==> src/rtl/amp_cfg_sched_pkg.sv <==
// rtl/amp_cfg_sched_pkg.sv - shared constants, state enum and config record for amp_cfg_sched
package amp_cfg_sched_pkg;

  localparam logic [2:0] ADDR_START = 3'd0;
  localparam logic [2:0] ADDR_END   = 3'd1;
  localparam logic [2:0] ADDR_LDLY  = 3'd2;
  localparam logic [2:0] ADDR_OPM   = 3'd3;
  localparam logic [2:0] ADDR_CDAC  = 3'd4;
  localparam logic [2:0] ADDR_IIR   = 3'd5;
  localparam logic [2:0] ADDR_FLAGS = 3'd6;
  localparam logic [2:0] ADDR_RSVD  = 3'd7;

  localparam logic [1:0] OPM_SAMPLE = 2'd0;
  localparam logic [1:0] OPM_CONST  = 2'd1;
  localparam logic [1:0] OPM_ZERO   = 2'd2;

  localparam logic [4:0] LDELAY_MAX = 5'd17;

  typedef enum logic [1:0] {
    ST_IDLE,
    ST_CHECK,
    ST_WAIT_QUIET,
    ST_APPLY
  } state_t;

  typedef struct packed {
    logic [9:0]         start_proc;
    logic [9:0]         end_proc;
    logic [4:0]         ldelay;
    logic [1:0]         op_mode;
    logic signed [12:0] const_dac;
    logic signed [6:0]  iir_tap;
    logic               feedfwd_en;
    logic               dac_clk_phase;
    logic               use_strobes;
  } cfg_t;

  localparam logic [9:0]         RST_START_PROC = 10'd0;
  localparam logic [9:0]         RST_END_PROC   = 10'd1023;
  localparam logic [4:0]         RST_LDELAY     = 5'd0;
  localparam logic signed [12:0] RST_CONST_DAC  = 13'sd0;
  localparam logic signed [6:0]  RST_IIR_TAP    = 7'sd0;

  localparam cfg_t CFG_RST = '{
    start_proc:    RST_START_PROC,
    end_proc:      RST_END_PROC,
    ldelay:        RST_LDELAY,
    op_mode:       OPM_ZERO,
    const_dac:     RST_CONST_DAC,
    iir_tap:       RST_IIR_TAP,
    feedfwd_en:    1'b0,
    dac_clk_phase: 1'b0,
    use_strobes:   1'b0
  };

  // A window must be non-empty and the loop delay within the datapath's reach.
  function automatic logic cfg_valid(input cfg_t c);
    return (c.end_proc > c.start_proc) && (c.ldelay <= LDELAY_MAX);
  endfunction

endpackage

==> src/rtl/cfg_shadow_regs.sv <==
// rtl/cfg_shadow_regs.sv - shadow configuration file with address decode
module cfg_shadow_regs
  import amp_cfg_sched_pkg::*;
(
  input  logic        clk,
  input  logic        rst_n,
  input  logic        wr_en,
  input  logic [2:0]  wr_addr,
  input  logic [15:0] wr_data,
  input  logic        ff_clr,
  output cfg_t        shadow,
  output logic        rsvd_hit
);

  logic unused_ok;
  assign unused_ok = &{1'b0, wr_data[15:13]};

  assign rsvd_hit = wr_en && (wr_addr == ADDR_RSVD);

  always_ff @(posedge clk or negedge rst_n) begin
    if (!rst_n) begin
      shadow <= CFG_RST;
    end else begin
      if (wr_en) begin
        case (wr_addr)
          ADDR_START: shadow.start_proc <= wr_data[9:0];
          ADDR_END:   shadow.end_proc   <= wr_data[9:0];
          ADDR_LDLY:  shadow.ldelay     <= wr_data[4:0];
          ADDR_OPM:   shadow.op_mode    <= wr_data[1:0];
          ADDR_CDAC:  shadow.const_dac  <= $signed(wr_data[12:0]);
          ADDR_IIR:   shadow.iir_tap    <= $signed(wr_data[6:0]);
          ADDR_FLAGS: begin
            shadow.feedfwd_en    <= wr_data[2];
            shadow.dac_clk_phase <= wr_data[1];
            shadow.use_strobes   <= wr_data[0];
          end
          default: ;
        endcase
      end
      // Abort wins over a coincident flags write so feed-forward cannot be re-armed.
      if (ff_clr) begin
        shadow.feedfwd_en <= 1'b0;
      end
    end
  end

endmodule

==> src/rtl/amp_cfg_sched.sv <==
// rtl/amp_cfg_sched.sv - pulse-safe commit of shadow configuration to live amplifier registers
module amp_cfg_sched
  import amp_cfg_sched_pkg::*;
#(
  parameter int unsigned GUARD_CYCLES = 16
) (
  input  logic               clk,
  input  logic               rst_n,
  input  logic               wr_valid,
  output logic               wr_ready,
  input  logic [2:0]         wr_addr,
  input  logic [15:0]        wr_data,
  input  logic               commit,
  input  logic               ff_abort,
  input  logic               store_strb,
  output logic [9:0]         start_proc,
  output logic [9:0]         end_proc,
  output logic [4:0]         Ldelay,
  output logic [1:0]         opMode,
  output logic signed [12:0] constDac_val,
  output logic signed [6:0]  IIRtapWeight,
  output logic               use_strobes,
  output logic               DACclkPhase,
  output logic               feedfwd_en,
  output logic               busy,
  output logic               cfg_applied,
  output logic               cfg_err
);

  localparam logic [7:0] GUARD_LAST = 8'(GUARD_CYCLES - 1);

  state_t     state, state_nxt;
  logic [7:0] quiet_cnt, quiet_cnt_nxt;
  cfg_t       shadow, live;
  logic       rsvd_hit;
  logic       wr_en;
  logic       apply_now;
  logic       check_fail;

  assign wr_ready = (state == ST_IDLE);
  assign wr_en    = wr_valid && wr_ready;

  cfg_shadow_regs u_shadow (
    .clk      (clk),
    .rst_n    (rst_n),
    .wr_en    (wr_en),
    .wr_addr  (wr_addr),
    .wr_data  (wr_data),
    .ff_clr   (ff_abort),
    .shadow   (shadow),
    .rsvd_hit (rsvd_hit)
  );

  always_comb begin
    state_nxt     = state;
    quiet_cnt_nxt = '0;
    case (state)
      ST_IDLE: begin
        if (commit) state_nxt = ST_CHECK;
      end
      ST_CHECK: begin
        state_nxt = cfg_valid(shadow) ? ST_WAIT_QUIET : ST_IDLE;
      end
      ST_WAIT_QUIET: begin
        if (!store_strb) begin
          quiet_cnt_nxt = quiet_cnt + 8'd1;
          if (quiet_cnt == GUARD_LAST) state_nxt = ST_APPLY;
        end
      end
      ST_APPLY: begin
        // A pulse starting in the apply cycle defers the load by a full guard period.
        state_nxt = store_strb ? ST_WAIT_QUIET : ST_IDLE;
      end
      default: state_nxt = ST_IDLE;
    endcase
    if (ff_abort) begin
      state_nxt     = ST_IDLE;
      quiet_cnt_nxt = '0;
    end
  end

  assign apply_now  = (state == ST_APPLY) && !store_strb && !ff_abort;
  assign check_fail = (state == ST_CHECK) && !cfg_valid(shadow) && !ff_abort;

  always_ff @(posedge clk or negedge rst_n) begin
    if (!rst_n) begin
      state       <= ST_IDLE;
      quiet_cnt   <= '0;
      live        <= CFG_RST;
      busy        <= 1'b0;
      cfg_applied <= 1'b0;
      cfg_err     <= 1'b0;
    end else begin
      state       <= state_nxt;
      quiet_cnt   <= quiet_cnt_nxt;
      busy        <= (state_nxt != ST_IDLE);
      cfg_applied <= apply_now;
      cfg_err     <= rsvd_hit || check_fail;
      if (apply_now) live <= shadow;
      if (ff_abort) live.feedfwd_en <= 1'b0;
    end
  end

  assign start_proc   = live.start_proc;
  assign end_proc     = live.end_proc;
  assign Ldelay       = live.ldelay;
  assign opMode       = live.op_mode;
  assign constDac_val = live.const_dac;
  assign IIRtapWeight = live.iir_tap;
  assign use_strobes  = live.use_strobes;
  assign DACclkPhase  = live.dac_clk_phase;
  assign feedfwd_en   = live.feedfwd_en;

endmodule

==> config.mk <==
export PLATFORM = ihp-sg13g2
export DESIGN_NAME = amp_cfg_sched
export DESIGN_NICKNAME = d
export VERILOG_FILES = /design/src/rtl/amp_cfg_sched_pkg.sv /design/src/rtl/cfg_shadow_regs.sv /design/src/rtl/amp_cfg_sched.sv
export SDC_FILE = /design/constraint.sdc
export NUM_CORES = 1
export LEC_CHECK = 0
export BUFFER_PORTS_ARGS = -buffer_cell sg13g2_buf_2
export CAP_MARGIN = 25
export CORE_UTILIZATION = 60
export DETAILED_ROUTE_END_ITERATION = 8
export HOLD_SLACK_MARGIN = 0.03
export PLACE_DENSITY_LB_ADDON = 0.1
export SETUP_SLACK_MARGIN = 0.3
export SLEW_MARGIN = 40
export SYNTH_ARGS = -nofsm -noshare
export SYNTH_HDL_FRONTEND = slang
export SYNTH_SLANG_ARGS = --single-unit
export TNS_END_PERCENT = 50
==> constraint.sdc <==
create_clock -name clk -period 2.85 [get_ports clk]
set_input_delay 0.57 -clock clk [delete_from_list [all_inputs] [get_ports clk]]
set_output_delay 0.57 -clock clk [all_outputs]
set_load 0.02 [all_outputs]
==> results.json <==
{
  "synth.distinct_cells": 32,
  "num-fill-cells": 580,
  "initial_core_util": 0.6165,
  "clock_skew_ps": 8.469,
  "holdPathStages": 2,
  "clk_latency_ps": 430,
  "yosysTopAreaCellShare": 0.6437,
  "synth.avg_cell_area_um2": 24.16,
  "fin_crit_sh": 0.5358,
  "path_cells": "buf_1 -> nor2_2 -> buf_2",
  "yosys_warnings": 1,
  "cts-root-buf": "buf_4",
  "violations": "max-fanout violations",
  "dr_total_vias": 3076,
  "clockBufferDepth": 3,
  "reg2reg_depth": 5,
  "end_kind": "output port",
  "crit_type": "register to output port",
  "hp-start": "end_proc[9]",
  "firstDrtPassIters": 4,
  "grt_max_degree": 17,
  "crit_slowest_cell": "dfrbpq_1",
  "die_h_um": 154.7,
  "clock_sinks": 113,
  "wire_per_inst_um": 28.10,
  "leakagePower_uw": 0.3023,
  "p_comb_frac": 0.115,
  "hold_violations": 0,
  "fin_tns_setup_ps": 0,
  "antenna_found_initial": 0,
  "timing.slew.headroom": 0.8633,
  "port_buffers": 75,
  "final_common_cell": "dfrbpq_1",
  "cap_violations": 0,
  "slew_viol_final": 0,
  "timing.final.ws_setup_ps": 1323,
  "tightest_slew_ps": 342.6,
  "dp_hpwl_um": 10300,
  "hp-class": "register to register",
  "p_int_uw": 3681,
  "synthToLayoutAreaGrowth_pct": 19.79,
  "path_max_fanout": 6,
  "tritoncts": "built",
  "cts_htree_levels": 5,
  "rows": 31,
  "place_area_um2": 9364,
  "ant_nets": 0,
  "whs_endpoint": "end_proc[9]",
  "grt_pass1_vias": 3351,
  "switching_share": 0.1938,
  "fmax_mhz": 654.8,
  "grt_pass1_wl_um": 22980,
  "rsz0062_at_grt": "false",
  "grt_overflow": 0,
  "gp_congestion": 0.5227,
  "ys_top_cells_by_area": "dfrbpq_1 (64%), mux2_1 (18%), nand2_1 (2.1%), o21ai_1 (2.1%), nor2_1 (1.4%)",
  "coreArea_um2": 13950,
  "synthCells": 356,
  "ys_seq_area_frac": 0.6437,
  "ir_worst_vdd_mv": 4.287,
  "path_clk_slew_ps": 40,
  "n_antenna_cell": 0,
  "cts_made_buffers": 49,
  "design_area_um2": 10300,
  "status": "finished with violations",
  "cp.required_ps": 2280,
  "drtIter0Drc": 158,
  "nWellTaps": 0,
  "rr_startpoint": "state[0]",
  "switching_power_uw": 885.0,
  "yosysTopAreaCell": "dfrbpq_1",
  "drv_fanout": 1,
  "synth_area_um2": 8600,
  "p_seq_frac": 0.593,
  "grtUsageTotal": 0.08537,
  "mostFrequentLayoutCells": "dfrbpq_1 (113), mux2_1 (85), buf_2 (77), buf_4 (33), inv_1 (31)",
  "fp.dieW_um": 154.7,
  "viasPerCell": 5.984,
  "critPathArrivalTime_ps": 960,
  "place_ws_ps": 1186,
  "clock_power_share": 0.292,
  "ys_ff_latch": 113,
  "startpoint_type": "register",
  "holdBufCountCts": 0,
  "drc": 0,
  "setup_viol": 0,
  "ctsResizeCount": 0,
  "reg2reg_to": "u_shadow.shadow[48]",
  "die-area_um2": 23940,
  "cts_setup_buffers": 0,
  "reg2reg_slack_ps": 1530,
  "fin_crit_ps": 1527,
  "final_util": 0.7386,
  "slowest_delay_ps": 230,
  "power_density_nw_per_um2": 443.3,
  "synth_fp_nets": 381,
  "synth-main-ff-cell": "dfrbpq_1",
  "final_nets": 526,
  "wl_um": 14440,
  "layout-drive-gt1-share": 0.2607,
  "ios": 79
}
## worst max-delay path: cells and delay by family, from the launching register on
kind	cells	cell delay, ps
flops	1	230
simple gates	1	60
buf+inv	2	250
## worst max path at each step
stage | startpoint | endpoint | slack (ps) | cells after the start
after floorplan | wr_valid | u_shadow.shadow[48] | 1600 | 5
after global placement | store_strb | constDac_val[6] | 1180 | 6
after detailed placement | store_strb | IIRtapWeight[4] | 1190 | 6
after CTS | state[0] | wr_ready | 1320 | 3
after global routing | state[0] | wr_ready | 1240 | 3
final | state[0] | wr_ready | 1320 | 3
## metal layers
| layer | global-route usage | wire [um] |
|---|---|---|
| Metal2 | 0.2180 | 7820 |
| Metal3 | 0.1322 | 6391 |
| Metal4 | 0.001338 | 228 |
| Metal5 | 0 | 1 |
## metrics by stage
stage / power (uW) / std cells / hold WS (ps)
floorplan: 3031 / 356 / 262.5
global placement: 3225 / 450 / 273.5
detailed placement: 3254 / 450 / 283.2
CTS: 4587 / 514 / 292.3
global route: 4748 / 514 / 276.0
finish: 4567 / 514 / 289.3
## flip-flops by register name, indices dropped and copies added, names as in the netlist, 2 cells and up
name and flops:
state 2, start_proc 10, end_proc 10, quiet_cnt 8, opMode 2, IIRtapWeight 7
Ldelay 5, u_shadow.shadow 50, constDac_val 13
## Yosys cell counts, types with 3 or more instances
library cell / number
a21o_1: 3
a21oi_1: 3
a221oi_1: 3
and2_1: 3
buf_2: 4
buf_4: 7
dfrbpq_1: 113
inv_1: 16
mux2_1: 85
nand2_1: 25
nand2b_1: 8
nand3_1: 5
nand4_1: 3
nor2_1: 16
nor2b_1: 5
nor4_2: 3
o21ai_1: 20
or2_1: 6
xnor2_1: 8
xor2_1: 6
## power groups by stage
stage	Sequential, uW	Clock [uW]	Combinational, uW
2_1_floorplan	2730	0	300
3_3_place_gp	2720	0	508
3_5_place_dp	2730	0	526
4_1_cts	2710	1340	532
5_1_grt	2740	1440	573
6_report	2710	1330	525
## area by class of cell
cell class | count | area, um^2 | area share
clock buffers | 49 | 856.4 | 0.08313
repair buffers | 107 | 916.3 | 0.08894
inverters | 16 | 87.09 | 0.008454
clock inverters | 15 | 81.65 | 0.007925
multi-input cells | 214 | 2825 | 0.2742
flip-flops and latches | 113 | 5536 | 0.5373
## cells by family (layout without fill, tap and decap cells)
logic type,Yosys count,in the layout,share of synthesized area
mux,86,86,0.1816
compound gates,30,30,0.03502
simple gates,84,84,0.08819
buf+inv,29,187,0.02785
flops,113,113,0.6437
xor+xnor,14,14,0.02363
Power figures use the tool's default switching activity.
